### config.mk
export PLATFORM = ihp-sg13g2
export DESIGN_NAME = ni_link_tx
export DESIGN_NICKNAME = d
export VERILOG_FILES = /design/src/rtl/ni_link_tx_pkg.sv /design/src/rtl/ni_tx_fifo.sv /design/src/rtl/ni_link_tx.sv
export SDC_FILE = /design/constraint.sdc
export NUM_CORES = 1
export LEC_CHECK = 0
export BUFFER_PORTS_ARGS = -buffer_cell sg13g2_buf_2
export CELL_PAD_IN_SITES_DETAIL_PLACEMENT = 1
export CELL_PAD_IN_SITES_GLOBAL_PLACEMENT = 1
export CORE_UTILIZATION = 40
export DETAILED_ROUTE_END_ITERATION = 10
export PLACE_DENSITY_LB_ADDON = 0.1
export SETUP_SLACK_MARGIN = 0.2
export SLEW_MARGIN = 5
export SYNTH_ARGS = -nofsm -noshare
export SYNTH_HDL_FRONTEND = slang
export SYNTH_SLANG_ARGS = --single-unit
### constraint.sdc
create_clock -name clk -period 1.7 [get_ports clk]
set_input_delay 0.34 -clock clk [delete_from_list [all_inputs] [get_ports clk]]
set_output_delay 0.34 -clock clk [all_outputs]
set_load 0.01 [all_outputs]
### src/rtl/ni_link_tx_pkg.sv
// rtl/ni_link_tx_pkg.sv - shared widths, flit type encodings and FSM states for the NI transmit stage
package ni_link_tx_pkg;

    localparam logic V_ZERO = 1'b0;
    localparam logic V_ONE  = 1'b1;

    // Flit type encodings shared with the NI input buffer.
    typedef enum logic [1:0] {
        FT_HEADER      = 2'b00,
        FT_BODY        = 2'b01,
        FT_TAIL        = 2'b10,
        FT_HEADER_TAIL = 2'b11
    } flit_type_e;

    typedef enum logic {
        ST_IDLE = 1'b0,
        ST_SEND = 1'b1
    } tx_state_e;

    function automatic int width(input int n);
        return (n > 1) ? $clog2(n) : 1;
    endfunction

    function automatic int num_phits(input int flit_size, input int phit_size);
        return flit_size / phit_size;
    endfunction

endpackage

### src/rtl/ni_tx_fifo.sv
// rtl/ni_tx_fifo.sv - flit queue in front of the link serializer, with sticky overflow flag
module ni_tx_fifo
    import ni_link_tx_pkg::*;
#(
    parameter int FLIT_SIZE      = 64,
    parameter int FLIT_TYPE_SIZE = 2,
    parameter int QUEUE_SIZE     = 4
) (
    input  logic                      clk,
    input  logic                      rst_n,
    input  logic [FLIT_SIZE-1:0]      flit_in,
    input  logic [FLIT_TYPE_SIZE-1:0] type_in,
    input  logic                      bcast_in,
    input  logic                      valid_in,
    input  logic                      pop,
    output logic                      avail,
    output logic                      empty,
    output logic                      overflow,
    output logic [FLIT_SIZE-1:0]      head_flit,
    output logic [FLIT_TYPE_SIZE-1:0] head_type,
    output logic                      head_bcast
);

    localparam int PTR_W = width(QUEUE_SIZE);
    localparam int CNT_W = PTR_W + 1;
    localparam logic [CNT_W-1:0] FULL = CNT_W'(QUEUE_SIZE);

    logic [FLIT_SIZE-1:0]      mem_flit  [QUEUE_SIZE];
    logic [FLIT_TYPE_SIZE-1:0] mem_type  [QUEUE_SIZE];
    logic                      mem_bcast [QUEUE_SIZE];

    logic [PTR_W-1:0] wr_ptr;
    logic [PTR_W-1:0] rd_ptr;
    logic [CNT_W-1:0] count;
    logic             push;

    assign avail      = (count != FULL);
    assign empty      = (count == '0);
    assign push       = valid_in & avail;
    assign head_flit  = mem_flit[rd_ptr];
    assign head_type  = mem_type[rd_ptr];
    assign head_bcast = mem_bcast[rd_ptr];

    always_ff @(posedge clk) begin
        if (push) begin
            mem_flit[wr_ptr]  <= flit_in;
            mem_type[wr_ptr]  <= type_in;
            mem_bcast[wr_ptr] <= bcast_in;
        end
    end

    // Depth is a power of two, so the pointers wrap naturally.
    always_ff @(posedge clk or negedge rst_n) begin
        if (!rst_n) begin
            wr_ptr   <= '0;
            rd_ptr   <= '0;
            count    <= '0;
            overflow <= V_ZERO;
        end else begin
            if (push) wr_ptr <= wr_ptr + PTR_W'(1);
            if (pop)  rd_ptr <= rd_ptr + PTR_W'(1);
            if (push && !pop)      count <= count + CNT_W'(1);
            else if (!push && pop) count <= count - CNT_W'(1);
            if (valid_in && !avail) overflow <= V_ONE;
        end
    end

endmodule

### src/rtl/ni_link_tx.sv
// rtl/ni_link_tx.sv - NI transmit stage: queues flits and serializes them LSB phit first under Stop&Go
module ni_link_tx
    import ni_link_tx_pkg::*;
#(
    parameter int ID             = 0,
    parameter int FLIT_SIZE      = 64,
    parameter int FLIT_TYPE_SIZE = 2,
    parameter int PHIT_SIZE      = 64,
    parameter int QUEUE_SIZE     = 4
) (
    input  logic                      clk,
    input  logic                      rst_n,
    input  logic [FLIT_SIZE-1:0]      FlitIn,
    input  logic [FLIT_TYPE_SIZE-1:0] FlitTypeIn,
    input  logic                      BroadcastIn,
    input  logic                      ValidIn,
    output logic                      Avail,
    input  logic                      Go,
    output logic [PHIT_SIZE-1:0]      Flit,
    output logic [FLIT_TYPE_SIZE-1:0] FlitType,
    output logic                      BroadcastFlit,
    output logic                      Valid,
    output logic                      Overflow
);

    localparam int NUM_PHITS = num_phits(FLIT_SIZE, PHIT_SIZE);
    localparam int CNT_W     = width(NUM_PHITS);
    localparam logic [CNT_W-1:0] LAST_PHIT = CNT_W'(NUM_PHITS - 1);

    tx_state_e                 state;
    logic [CNT_W-1:0]          phit_cnt;
    logic [FLIT_SIZE-1:0]      shreg;
    logic                      fifo_empty;
    logic [FLIT_SIZE-1:0]      head_flit;
    logic [FLIT_TYPE_SIZE-1:0] head_type;
    logic                      head_bcast;
    logic                      at_last;
    logic                      load;

    ni_tx_fifo #(
        .FLIT_SIZE      (FLIT_SIZE),
        .FLIT_TYPE_SIZE (FLIT_TYPE_SIZE),
        .QUEUE_SIZE     (QUEUE_SIZE)
    ) u_fifo (
        .clk        (clk),
        .rst_n      (rst_n),
        .flit_in    (FlitIn),
        .type_in    (FlitTypeIn),
        .bcast_in   (BroadcastIn),
        .valid_in   (ValidIn),
        .pop        (load),
        .avail      (Avail),
        .empty      (fifo_empty),
        .overflow   (Overflow),
        .head_flit  (head_flit),
        .head_type  (head_type),
        .head_bcast (head_bcast)
    );

    // Go is only consulted at flit boundaries; a started flit always completes.
    assign at_last = (state == ST_SEND) && (phit_cnt == LAST_PHIT);
    assign load    = !fifo_empty && Go && ((state == ST_IDLE) || at_last);

    always_ff @(posedge clk or negedge rst_n) begin
        if (!rst_n) begin
            state         <= ST_IDLE;
            phit_cnt      <= '0;
            shreg         <= '0;
            Flit          <= '0;
            FlitType      <= '0;
            BroadcastFlit <= V_ZERO;
            Valid         <= V_ZERO;
        end else if (load) begin
            state         <= ST_SEND;
            phit_cnt      <= '0;
            shreg         <= head_flit >> PHIT_SIZE;
            Flit          <= head_flit[PHIT_SIZE-1:0];
            FlitType      <= head_type;
            BroadcastFlit <= head_bcast;
            Valid         <= V_ONE;
        end else if ((state == ST_SEND) && !at_last) begin
            phit_cnt      <= phit_cnt + CNT_W'(1);
            shreg         <= shreg >> PHIT_SIZE;
            Flit          <= shreg[PHIT_SIZE-1:0];
        end else begin
            state         <= ST_IDLE;
            phit_cnt      <= '0;
            Flit          <= '0;
            FlitType      <= '0;
            BroadcastFlit <= V_ZERO;
            Valid         <= V_ZERO;
        end
    end

endmodule

==> metrics.md, run 1 <==
| Metric | Value |
|---|---|
| Status | `finished, final reports clean` |
| Worst IR Drop VDD | `9.65 mV` |
| CP Capture Type | `register` |
| Detailed-route wire length per cell | `32.5 um` |
| Clock latency on the worst-skew pair | `330 ps` |
| Design Power | `0.0319 W` |
| Slowest CP cell | `nor3_2` |
| Post-DP HPWL | `33,300 um` |
| Final nets | `1,428` |
| Global-route wire length before repair | `67,500 um` |
| Delay-heaviest family, CP | `simple AND/OR/NAND/NOR gates` |
| Clock Path Buffers | `3` |
| Core ar. | `0.0652 mm2` |
| Gpl congestion | `0.482` |
| Post-synthesis sequential area ratio | `63.5%` |
| RSZ-0062 raised after global routing | `false` |
| Hold buffer count at cts | `0` |
| Area share of the largest cell type after synthesis | `63.5%` |
| Mean Syn Cell Area | `31.2 um2` |
| Final wirelength | `44,200 um` |
| Taps Inserted | `0` |
| CP Data Arrival Time | `1600 ps` |
| Logic pwr share | `24.0%` |
| Share of cells above drive strength 1 | `19.2%` |
| Final Setup Violations | `0` |
| Cell taking the most area after synthesis | `dfrbpq_1` |
| CTS Buf Count | `52` |
| Die height | `293 um` |
| # resized after CTS | `0` |
| Initial antenna violation count | `0` |
| Sequential Power Share | `54.7%` |
| Crit path kind | `register to register` |
| Worst-path fanout max | `8` |
| FF+latch count, synth | `344` |
| Leak | `2220 nW` |
| DP Area | `0.0297 mm2` |
| Clock transition at path regs | `30 ps` |
| Die area | `0.0856 mm2` |
| I/O pins | `141` |
| Max cap viols | `0` |
| Total GRT Usage | `6.85%` |
| Cell-by-cell trace of the critical path | `nor2_2 > and2_2 > nor3_2 > buf_8 > buf_4 > mux2_1` |
| Worst min-delay path class | `input port to register` |
| Cells after Synth | `851` |
| Max incr delay on CP | `310 ps` |
| Initial core utilization | `40.7%` |
| Final hold viol count | `0` |
| WHS | `182 ps` |
| Net switching power | `0.00621 W` |
| Clock power share | `21.4%` |
| Ant diodes | `0` |
| Required time of the critical path | `1910 ps` |
| Relative slew slack | `85.5%` |
| PortBufs | `140` |
| Detailed-route via count | `7,619` |
| Max Fclk | `0.717 GHz` |
| Sink Count | `344` |
| Post-route cell area | `0.0321 mm2` |
| Max-fanout violation count | `0` |
| Vias in the first global route | `8,916` |
| Slew @ Worst Pin | `363 ps` |
| Internal | `0.0257 W` |
| Die width | `293 um` |
| DRT antenna net count | `0` |
| Minimum clock period | `1400 ps` |
| Skew final | `6.05 ps` |
| CTS tree | `built` |
| Row count | `67` |
| Vias per Instance | `5.60` |
| Detailed Route Iter0 Violations | `245` |
| Post-CTS Setup Bufs | `0` |
| GRT overflow | `0` |
| Final max-slew violation count | `0` |
| Final Cycle Share | `82.1%` |
| Setup TNS | `0 ps` |
| First-pass DRT Iterations | `4` |
| Sw Share | `19.5%` |
| Post-synth cell types | `30` |
| Synth Cell Area | `0.0265 mm2` |
| PwrDens | `995 mW/mm2` |
| Worst Path Buf+Inv | `2` |
| Critical path startpoint category | `register` |
| DRC violations left | `0` |
| CTS root buffer | `buf_8` |
| Largest net degree at the start of global routing | `9` |
| Synth top area cells | `dfrbpq_1 63%, mux2_1 18%, mux4_1 9.6%` |
| Synth-to-Final Area Change | `20.8%` |
| Fillers | `3,811` |
| H-tree depth | `3` |
| Yosys warning total | `1` |
-- placed cells by master, fill, tap and decap left out --
master / count
mux4_1: 67
xor2_1: 1
nor3_2: 1
nor2b_2: 1
tiehi: 268
nand3_1: 3
and3_2: 1
buf_1: 55
and2_2: 1
a21oi_1: 2
and2_1: 68
nor3_1: 2
dfrbpq_1: 344
a221oi_1: 2
inv_1: 3
inv_4: 1
buf_16: 48
mux2_1: 261
buf_4: 8
xnor2_1: 4
nand2_1: 4
o21ai_1: 4
a21o_1: 1
nor2_2: 1
nand3b_1: 1
buf_8: 25
nor2_1: 5
mux2_2: 7
buf_2: 167
nor2b_1: 4
-- Yosys cell counts --
| master | instances |
|---|---|
| buf_1 | 11 |
| buf_2 | 13 |
| buf_8 | 19 |
| and3_2 | 1 |
| and2_2 | 1 |
| inv_4 | 1 |
| and2_1 | 68 |
| nor2b_2 | 1 |
| mux2_1 | 261 |
| nor2_2 | 1 |
| a21o_1 | 1 |
| nand3b_1 | 1 |
| a21oi_1 | 2 |
| nand2_1 | 4 |
| buf_16 | 10 |
| a221oi_1 | 2 |
| mux2_2 | 7 |
| tiehi | 1 |
| inv_1 | 3 |
| nor3_2 | 1 |
| xnor2_1 | 4 |
| o21ai_1 | 4 |
| buf_4 | 8 |
| dfrbpq_1 | 344 |
| nor3_1 | 2 |
| nor2_1 | 5 |
| nand3_1 | 3 |
| xor2_1 | 1 |
| mux4_1 | 67 |
| nor2b_1 | 4 |
-- worst register-to-register path, delay by kind of cell, from the launching register on --
family        cells  stage delay (ps)
simple gates      3              510
flops             1              280
buf+inv           2              310
mux               1              170
-- area by class of cell --
class                      count  area, um2  area share [%]
clock buffer                  57       2390            7.45
tie                          268       1950            6.07
timing repair buffer         246       2410            7.51
inverter                       4       27.2          0.0849
sequential                   344      16900            52.6
multi-input combinational    441       8440            26.3
-- power groups by stage --
stage               combinational (W)  sequential (W)  clock (W)
floorplan                     0.00630          0.0172          0
global placement              0.00771          0.0176          0
detailed placement            0.00777          0.0176          0
CTS                           0.00783          0.0175    0.00695
global route                  0.00834          0.0178    0.00722
finish                        0.00765          0.0174    0.00682
-- registers in the layout, indices dropped and copies added (netlist names), 2 cells and up --
register / flops
u_fifo.mem_flit: 256
u_fifo.rd_ptr: 2
u_fifo.wr_ptr: 2
u_fifo.mem_bcast: 4
u_fifo.count: 3
u_fifo.mem_type: 8
FlitType: 2
Flit: 64
-- cells by family (layout without fill, tap and decap cells) --
family / count (synthesis) / after routing / share of synthesized area, %
flip-flops: 344 / 344 / 63.5
multiplexers: 335 / 335 / 28.0
AND/OR/NAND/NOR: 92 / 92 / 3.17
buffers and inverters: 65 / 307 / 4.68
AO/OA/AOI/OAI: 9 / 9 / 0.362
XOR/XNOR: 5 / 5 / 0.273
other: 1 / 268 / 0.0273
-- final timing paths --
check | startpoint | to | slack (ps) | cells after the start
max in group asynchronous | rst_n | Flit[42] | 970 | 3
hold reg to reg | u_fifo.overflow | u_fifo.overflow | 290 | 1
setup reg to reg | u_fifo.count[0] | u_fifo.mem_flit[3][62] | 300 | 6
setup / recovery | u_fifo.count[0] | u_fifo.mem_flit[3][62] | 300 | 6
min in group asynchronous | rst_n | Flit[14] | 260 | 1
hold / removal | Go | u_fifo.count[2] | 180 | 2
-- metal layers --
metal | vias up | GRT usage [%] | wire, um
Metal4 | 0 | 0 | 15
Metal5 | - | 0 | 0
Metal2 | 3420 | 16.5 | 24100
Metal1 | 4193 | - | -
Metal3 | 6 | 11.4 | 20100
-- stage by stage --
| stage | util (%) | worst slack [ps] | instances |
|---|---|---|---|
| 4_1_cts | 49.2 | 267 | 1360 |
| 3_5_place_dp | 45.5 | 240 | 1303 |
| 6_report | 49.2 | 305 | 1360 |
| 2_1_floorplan | - | 546 | 1118 |
| 5_1_grt | 49.2 | 205 | 1360 |
| 3_3_place_gp | 45.5 | 263 | 1303 |
No activity file was read; power rests on OpenSTA's default activity.
==> inputs of run 2 (changes only) <==
- clock period: 1.7 -> 1.2 ns (I/O delays scaled with it)
==> run 2 against run 1 <==
Register-to-register slack got worse by 200 ps. Sequential power increased by 42%. Count of clock-buffer cells in the layout unchanged. Sequential share of layout area decreased by 3.6 points. Clock power increased by 41%. Flip-flop and latch count unchanged. Global-route usage increased by 0.075 points. Worst hold slack got worse by 84 ps. Power increased by 49%. First-iteration DRC count increased by 22%. Critical path type unchanged.
==> metrics.md, run 2 (synthesized netlist as in run 1, its figures left out) <==
| Metric | Value |
|---|---|
| Status | `finished, final reports clean (unchanged)` |
| Taps Inserted | `0 (unchanged)` |
| Worst min-delay path class | `input port to register (unchanged)` |
| First-pass DRT Iterations | `6 (was 4)` |
| CTS tree | `built (unchanged)` |
| Final nets | `1,466 (was 1,428)` |
| Gpl congestion | `0.485 (was 0.482)` |
| Share of cells above drive strength 1 | `23.6% (was 19.2%)` |
| Worst IR Drop VDD | `24.3 mV (was 9.65 mV)` |
| Minimum clock period | `1100 ps (was 1400 ps)` |
| I/O pins | `141 (unchanged)` |
| Initial core utilization | `40.7% (unchanged)` |
| Die area | `0.0856 mm2 (unchanged)` |
| Slew @ Worst Pin | `248 ps (was 363 ps)` |
| PwrDens | `1380 mW/mm2 (was 995 mW/mm2)` |
| Die height | `293 um (unchanged)` |
| Slowest CP cell | `and3_2 (was nor3_2)` |
| Sink Count | `344 (unchanged)` |
| DRT antenna net count | `0 (unchanged)` |
| Relative slew slack | `90.1% (was 85.5%)` |
| Detailed-route wire length per cell | `32.0 um (was 32.5 um)` |
| Hold buffer count at cts | `0 (unchanged)` |
| Detailed Route Iter0 Violations | `300 (was 245)` |
| Core ar. | `0.0652 mm2 (unchanged)` |
| DP Area | `0.0302 mm2 (was 0.0297 mm2)` |
| Fillers | `3,639 (was 3,811)` |
| CP Capture Type | `register (unchanged)` |
| Worst-path fanout max | `8 (unchanged)` |
| DRC violations left | `0 (unchanged)` |
| Synth-to-Final Area Change | `29.9% (was 20.8%)` |
| Detailed-route via count | `7,713 (was 7,619)` |
| GRT overflow | `0 (unchanged)` |
| Max Fclk | `0.913 GHz (was 0.717 GHz)` |
| Largest net degree at the start of global routing | `9 (unchanged)` |
| PortBufs | `140 (unchanged)` |
| Row count | `67 (unchanged)` |
| Clock latency on the worst-skew pair | `330 ps (about the same)` |
| Clock transition at path regs | `30 ps (about the same)` |
| CP Data Arrival Time | `1300 ps (was 1600 ps)` |
| Final wirelength | `44,800 um (was 44,200 um)` |
| Largest reg by FF count | `u_fifo.mem_flit (unchanged)` |
| Vias in the first global route | `9,066 (was 8,916)` |
| Metal4 routed WL | `153 um (was 15 um)` |
| Most common cell after layout, fill and taps aside | `dfrbpq_1 (unchanged)` |
| Final Setup Violations | `0 (unchanged)` |
| Initial antenna violation count | `0 (unchanged)` |
| Post-route cell area | `0.0345 mm2 (was 0.0321 mm2)` |
| Routed length on Metal2 | `25,200 um (was 24,100 um)` |
| Final Cycle Share | `91.3% (was 82.1%)` |
| Non-filler cells, final | `1,398 (was 1,360)` |
| Clock Path Buffers | `3 (unchanged)` |
| Biggest regs | `u_fifo.mem_flit (256), Flit (64), u_fifo.mem_type (8) (unchanged)` |
| CTS root buffer | `buf_8 (unchanged)` |
| Vias per Instance | `5.52 (was 5.60)` |
| Metal3 WL post-DR | `19,400 um (was 20,100 um)` |
| Total GRT Usage | `6.93% (was 6.85%)` |
| Skew final | `9.98 ps (was 6.05 ps)` |
| Cell-by-cell trace of the critical path | `nor2_2 > and2_2 > inv_4 > and3_2 > buf_16 > buf_16 > mux2_2 (was nor2_2 > and2_2 > nor3_2 > buf_8 > buf_4 > mux2_1)` |
| Global-route wire length before repair | `68,300 um (was 67,500 um)` |
| Final max-slew violation count | `0 (unchanged)` |
| Max incr delay on CP | `210 ps (was 310 ps)` |
| Commonest cells after routing, fill and taps aside | `339 x dfrbpq_1, 268 x tiehi, 261 x mux2_1, 156 x buf_2, 93 x buf_16 (was 344 x dfrbpq_1, 268 x tiehi, 261 x mux2_1, 167 x buf_2, 68 x and2_1)` |
| Post-DP HPWL | `32,700 um (was 33,300 um)` |
| H-tree depth | `3 (unchanged)` |
| CTS Buf Count | `52 (unchanged)` |
| Max FFs per register | `256 (unchanged)` |
| Worst Path Buf+Inv | `3 (was 2)` |
| Required time of the critical path | `1410 ps (was 1910 ps)` |
| Final hold viol count | `0 (unchanged)` |
| Crit-path most repeated cell | `buf_16` |
| Delay-heaviest family, CP | `simple AND/OR/NAND/NOR gates (unchanged)` |
| Leak | `2140 nW (was 2220 nW)` |
| Max cap viols | `0 (unchanged)` |
| RSZ-0062 raised after global routing | `true (was false)` |
| Max-fanout violation count | `0 (unchanged)` |
| Placed Cells | `1,309 (was 1,303)` |
| Ant diodes | `0 (unchanged)` |
| Critical path startpoint category | `register (unchanged)` |
| Crit path kind | `register to register (unchanged)` |
| Die width | `293 um (unchanged)` |
-- run 2: cell types whose count changed in the layout (fill, tap and decap cells not counted), moves of 5 or more --
cell / before / now
buf_8: 25 / 50
buf_16: 48 / 93
dfrbpq_1: 344 / 339
buf_1: 55 / 33
dfrbpq_2: 0 / 5
buf_2: 167 / 156
-- run 2: power breakdown --
| part | internal (W) | switching (W) |
|---|---|---|
| registers | 0.0230 | 0.00166 |
| logic | 0.00895 | 0.00417 |
| clock network | 0.00633 | 0.00332 |
| total | 0.0383 | 0.00915 |
-- run 2: worst paths after layout --
path / start / end / slack (ps) / cells after the start
max in group asynchronous: rst_n / u_fifo.rd_ptr[0] / 670 / 2
max reg2reg: u_fifo.count[1] / u_fifo.mem_flit[2][63] / 100 / 7
min in group asynchronous: rst_n / u_fifo.count[0] / 210 / 1
min: Go / u_fifo.count[2] / 100 / 2
max: u_fifo.count[1] / u_fifo.mem_flit[2][63] / 100 / 7
min reg2reg: u_fifo.overflow / u_fifo.overflow / 290 / 1
-- run 2: worst reg2reg max path: stages (launching register included) --
cell and delay, ps:
dfrbpq_2 180, nor2_2 40, and2_2 100, inv_4 50, and3_2 210, buf_16 130
buf_16 90, mux2_2 170
-- run 2: layer usage --
metal / vias to the layer above / track usage, % / part of all wire (%)
Metal1: 4264 / - / -
Metal2: 3431 / 17.1 / 56
Metal3: 18 / 11.1 / 43
Metal4: 0 / 0.0449 / 0.34
Metal5: - / 0 / 0
-- run 2: per-stage QoR --
| step | TNS (ps) | total power (W) | utilization, % | hold slack (ps) | setup WS [ps] |
|---|---|---|---|---|---|
| finish | 0 | 0.0474 | 52.9 | 98.2 | 105 |
| CTS | 0 | 0.0475 | 52.1 | 60.3 | 77.1 |
| global route | 0 | 0.0495 | 52.9 | 50.2 | 26.3 |
| global placement | -181 | 0.0363 | 46.4 | 280 | -20.3 |
| detailed placement | -154 | 0.0365 | 46.4 | 284 | -15.4 |
| floorplan | 0 | 0.0333 | - | 280 | 138 |
-- run 2: cell type report --
type | instances | area (um2) | share of cell area (%)
Sequential cell | 344 | 16900 | 48.9
Multi-Input combinational cell | 441 | 8450 | 24.5
Timing Repair Buffer | 284 | 4790 | 13.9
Clock buffer | 57 | 2390 | 6.93
Tie cell | 268 | 1950 | 5.64
Inverter | 4 | 27.2 | 0.0790
-- run 2: what timing repair did --
item | in CTS | in global routing
cloned | 0 | 0
pin swaps | 3 | 4
setup buffers | 23 | 9
setup endpoints to repair | 315 | 333
endpoints found under the hold margin | 0 | 0
resized for setup | 90 | 36
==> inputs of run 3 (changes only) <==
- SYNTH_HIERARCHICAL: unset -> 1
==> run 3 against run 2 <==
Die area up 0.20%. Fmax down 1.2%. Clock skew down 1.9 ps. Power up 2.0%. Worst hold slack worse by 21 ps. Critical endpoint is now u_fifo/count[0]. Largest cell class unchanged. Core utilization up 1.3 points. Routed wire length up 3.1%. Highest routed layer unchanged. Combinational power up 7%.
==> metrics.md, run 3 <==
| Metric | Value |
|---|---|
| Status | `finished, final reports clean (unchanged)` |
| Synth top area cells | `dfrbpq_1 63%, mux2_1 18%, mux4_1 9.6% (unchanged)` |
| CTS tree | `built (unchanged)` |
| CP Capture Type | `register (unchanged)` |
| CTS Buf Count | `52 (unchanged)` |
| Crit-path most repeated cell | `xnor2_1 (was buf_16)` |
| Largest net degree at the start of global routing | `9 (unchanged)` |
| Die height | `293 um (about the same)` |
| Post-synth top cells | `344 x dfrbpq_1, 261 x mux2_1, 69 x and2_1 (was 344 x dfrbpq_1, 261 x mux2_1, 68 x and2_1)` |
| Synth Cell Area | `0.0266 mm2 (was 0.0265 mm2)` |
| Final Setup Violations | `0 (unchanged)` |
| Max-fanout violation count | `0 (unchanged)` |
| Final hold viol count | `0 (unchanged)` |
| PwrDens | `1370 mW/mm2 (was 1380 mW/mm2)` |
| CP Data Arrival Time | `1310 ps (was 1300 ps)` |
| Most frequent cell after synthesis | `dfrbpq_1 (unchanged)` |
| Required time of the critical path | `1410 ps (about the same)` |
| Biggest regs | `u_fifo/mem_flit (256), Flit (64), u_fifo/mem_type (8) (was u_fifo.mem_flit (256), Flit (64), u_fifo.mem_type (8))` |
| Max FFs per register | `256 (unchanged)` |
| Yosys warning total | `4 (was 1)` |
| Post-synthesis sequential area ratio | `63.4% (was 63.5%)` |
| Setup ws final | `91.4 ps (was 105 ps)` |
| Critical path startpoint category | `register (unchanged)` |
| FF+latch count, synth | `344 (unchanged)` |
| Crit path kind | `register to register (unchanged)` |
| Max incr delay on CP | `190 ps (was 210 ps)` |
| Post-synthesis mux area share | `27.9% (was 28.0%)` |
| CTS root buffer | `buf_8 (unchanged)` |
| Total GRT Usage | `7.03% (was 6.93%)` |
| Max cap viols | `0 (unchanged)` |
| XOR/XNOR Fraction of Synth Area | `0.327% (was 0.273%)` |
| Slowest CP cell | `dfrbpq_2 (was and3_2)` |
| Minimum clock period | `1110 ps (was 1100 ps)` |
| Most used flip-flop cell after synthesis | `dfrbpq_1 (unchanged)` |
| H-tree depth | `3 (unchanged)` |
| Worst min-delay path class | `input port to register (unchanged)` |
| Design Power | `0.0484 W (was 0.0474 W)` |
| DRT antenna net count | `0 (unchanged)` |
| Ant diodes | `0 (unchanged)` |
| Worst IR Drop VDD | `29.2 mV (was 24.3 mV)` |
| Die width | `293 um (about the same)` |
| Largest reg by FF count | `u_fifo/mem_flit (was u_fifo.mem_flit)` |
| Worst slack at placement | `-48.2 ps (was -15.4 ps)` |
| Cells after Synth | `849 (was 851)` |
| Final Cycle Share | `92.4% (was 91.3%)` |
| Die area | `0.0858 mm2 (was 0.0856 mm2)` |
| Synth-to-Final Area Change | `32.8% (was 29.9%)` |
| Fillers | `3,590 (was 3,639)` |
| Detailed-route via count | `7,879 (was 7,713)` |
| Initial antenna violation count | `0 (unchanged)` |
| DRC violations left | `0 (unchanged)` |
| Relative slew slack | `90.7% (was 90.1%)` |
| Max Fclk | `0.902 GHz (was 0.913 GHz)` |
| I/O pins | `141 (unchanged)` |
| Most common cell after layout, fill and taps aside | `dfrbpq_1 (unchanged)` |
| Skew final | `8.06 ps (was 9.98 ps)` |
| Detailed-route wire length per cell | `32.6 um (was 32.0 um)` |
| Row count | `67 (unchanged)` |
| Sink Count | `344 (unchanged)` |
| WHS | `77.2 ps (was 98.2 ps)` |
| Setup TNS | `0 ps (unchanged)` |
| First-pass DRT Iterations | `4 (was 6)` |
| RSZ-0062 raised after global routing | `true (unchanged)` |
| Core ar. | `0.0652 mm2 (unchanged)` |
| Final max-slew violation count | `0 (unchanged)` |
| Area fraction in compound gates after synthesis | `0.307% (was 0.362%)` |
| Clock latency on the worst-skew pair | `330 ps (about the same)` |
| Gpl congestion | `0.493 (was 0.485)` |
| Initial core utilization | `40.8% (was 40.7%)` |
| Post-DP HPWL | `33,500 um (was 32,700 um)` |
| Final nets | `1,485 (was 1,466)` |
| Clock Path Buffers | `3 (unchanged)` |
| Vias per Instance | `5.56 (was 5.52)` |
| Vias in the first global route | `9,264 (was 9,066)` |
| Detailed Route Iter0 Violations | `223 (was 300)` |
| Cell-by-cell trace of the critical path | `buf_2 > nor3_2 > nor2b_2 > buf_8 > buf_4 > buf_16 > xnor2_1 > xnor2_1 (was nor2_2 > and2_2 > inv_4 > and3_2 > buf_16 > buf_16 > mux2_2)` |
| Global-route wire length before repair | `69,600 um (was 68,300 um)` |
| Flop-to-flop setup slack | `90 ps (was 100 ps)` |
| PortBufs | `140 (unchanged)` |
| Mean Syn Cell Area | `31.3 um2 (was 31.2 um2)` |
| GRT overflow | `0 (unchanged)` |
| Worst-path fanout max | `8 (unchanged)` |
| Post-synth cell types | `30 (unchanged)` |
| Clock transition at path regs | `30 ps (about the same)` |
| Largest family of logic cells by synthesized area | `multiplexers (unchanged)` |
| Area share of the largest cell type after synthesis | `63.4% (was 63.5%)` |
| Commonest cells after routing, fill and taps aside | `340 x dfrbpq_1, 268 x tiehi, 261 x mux2_1, 157 x buf_2, 109 x buf_16 (was 339 x dfrbpq_1, 268 x tiehi, 261 x mux2_1, 156 x buf_2, 93 x buf_16)` |
| Cell taking the most area after synthesis | `dfrbpq_1 (unchanged)` |
| Final wirelength | `46,100 um (was 44,800 um)` |
| Taps Inserted | `0 (unchanged)` |
| Slew @ Worst Pin | `232 ps (was 248 ps)` |
| Share of cells above drive strength 1 | `25.1% (was 23.6%)` |
| Share of synthesized cell area in and, or, nand and nor gates | `3.22% (was 3.17%)` |
| Leak | `2110 nW (was 2140 nW)` |
-- run 3: cell count changes in the layout (fill, tap and decap cells not counted), sizes merged --
cell | before | now
a221oi | 2 | 1
nand3b | 1 | 0
nand3 | 3 | 1
nor3 | 3 | 4
xor2 | 1 | 2
nand2 | 4 | 5
nor2 | 6 | 1
buf | 341 | 361
inv | 4 | 2
nand2b | 0 | 5
and2 | 69 | 70
nor2b | 5 | 6
-- run 3: final timing paths --
kind / from / endpoint / cells after the start
setup / recovery: u_fifo/count[1] / u_fifo/count[0] / 8
hold reg to reg: u_fifo/wr_ptr[0] / u_fifo/wr_ptr[0] / 1
hold / removal: Go / state / 2
min in group asynchronous: rst_n / Flit[12] / 2
max in group asynchronous: rst_n / Flit[40] / 3
setup reg to reg: u_fifo/count[1] / u_fifo/count[0] / 8
-- run 3: layout make-up --
type                            count  area (um2)  share of cell area [%]
Clock buffer                       57        2390                    6.77
Inverter                            2        16.3                  0.0462
Multi-Input combinational cell    442        8490                    24.0
Sequential cell                   344       16900                    47.7
Tie cell                          268        1950                    5.51
Timing Repair Buffer              304        5620                    15.9
-- run 3: through the flow --
| step | util [%] | cells | cell area (um2) |
|---|---|---|---|
| 5_1_grt | 54.2 | 1417 | 35300 |
| 6_report | 54.2 | 1417 | 35300 |
| 4_1_cts | 53.4 | 1410 | 34800 |
| 3_3_place_gp | 46.1 | 1307 | 30000 |
| 3_5_place_dp | 46.1 | 1307 | 30000 |
| 2_1_floorplan | - | 1116 | 28800 |
-- run 3: repair_timing --
| action | in CTS | in global routing |
|---|---|---|
| endpoints found under the setup margin | 327 | 341 |
| setup buffers | 46 | 7 |
| pin swaps | 7 | 5 |
| hold buffers | 0 | 0 |
| gates resized for setup | 167 | 39 |
-- run 3: cells by family after synthesis --
kind of cell              count (synthesis)
muxes                                   335
other                                     1
DFF                                     344
and+or+nand+nor                          93
buffers and inverters                    62
AOI/OAI and AO/OA                         8
xor gates and xnor gates                  6
-- run 3: where the power goes --
group / switching (W) / internal, W / total [W]
registers: 0.00167 / 0.0231 / 0.0248
logic: 0.00440 / 0.00956 / 0.0140
clock network: 0.00333 / 0.00633 / 0.00965
-- run 3: critical path: cells and delay by family (launching register included) --
| kind | cells | cell delay [ps] |
|---|---|---|
| buf+inv | 4 | 340 |
| flops | 1 | 190 |
| xor+xnor | 2 | 200 |
| simple gates | 2 | 250 |
-- run 3: layer usage --
| metal | global-route usage (%) | routed length, um | vias up | share of wire, % |
|---|---|---|---|---|
| Metal5 | 0 | 0 | - | 0 |
| Metal4 | 0 | 52 | 0 | 0.11 |
| Metal3 | 12.3 | 21900 | 6 | 47 |
| Metal2 | 16.1 | 24200 | 3566 | 52 |
| Metal1 | - | - | 4307 | - |
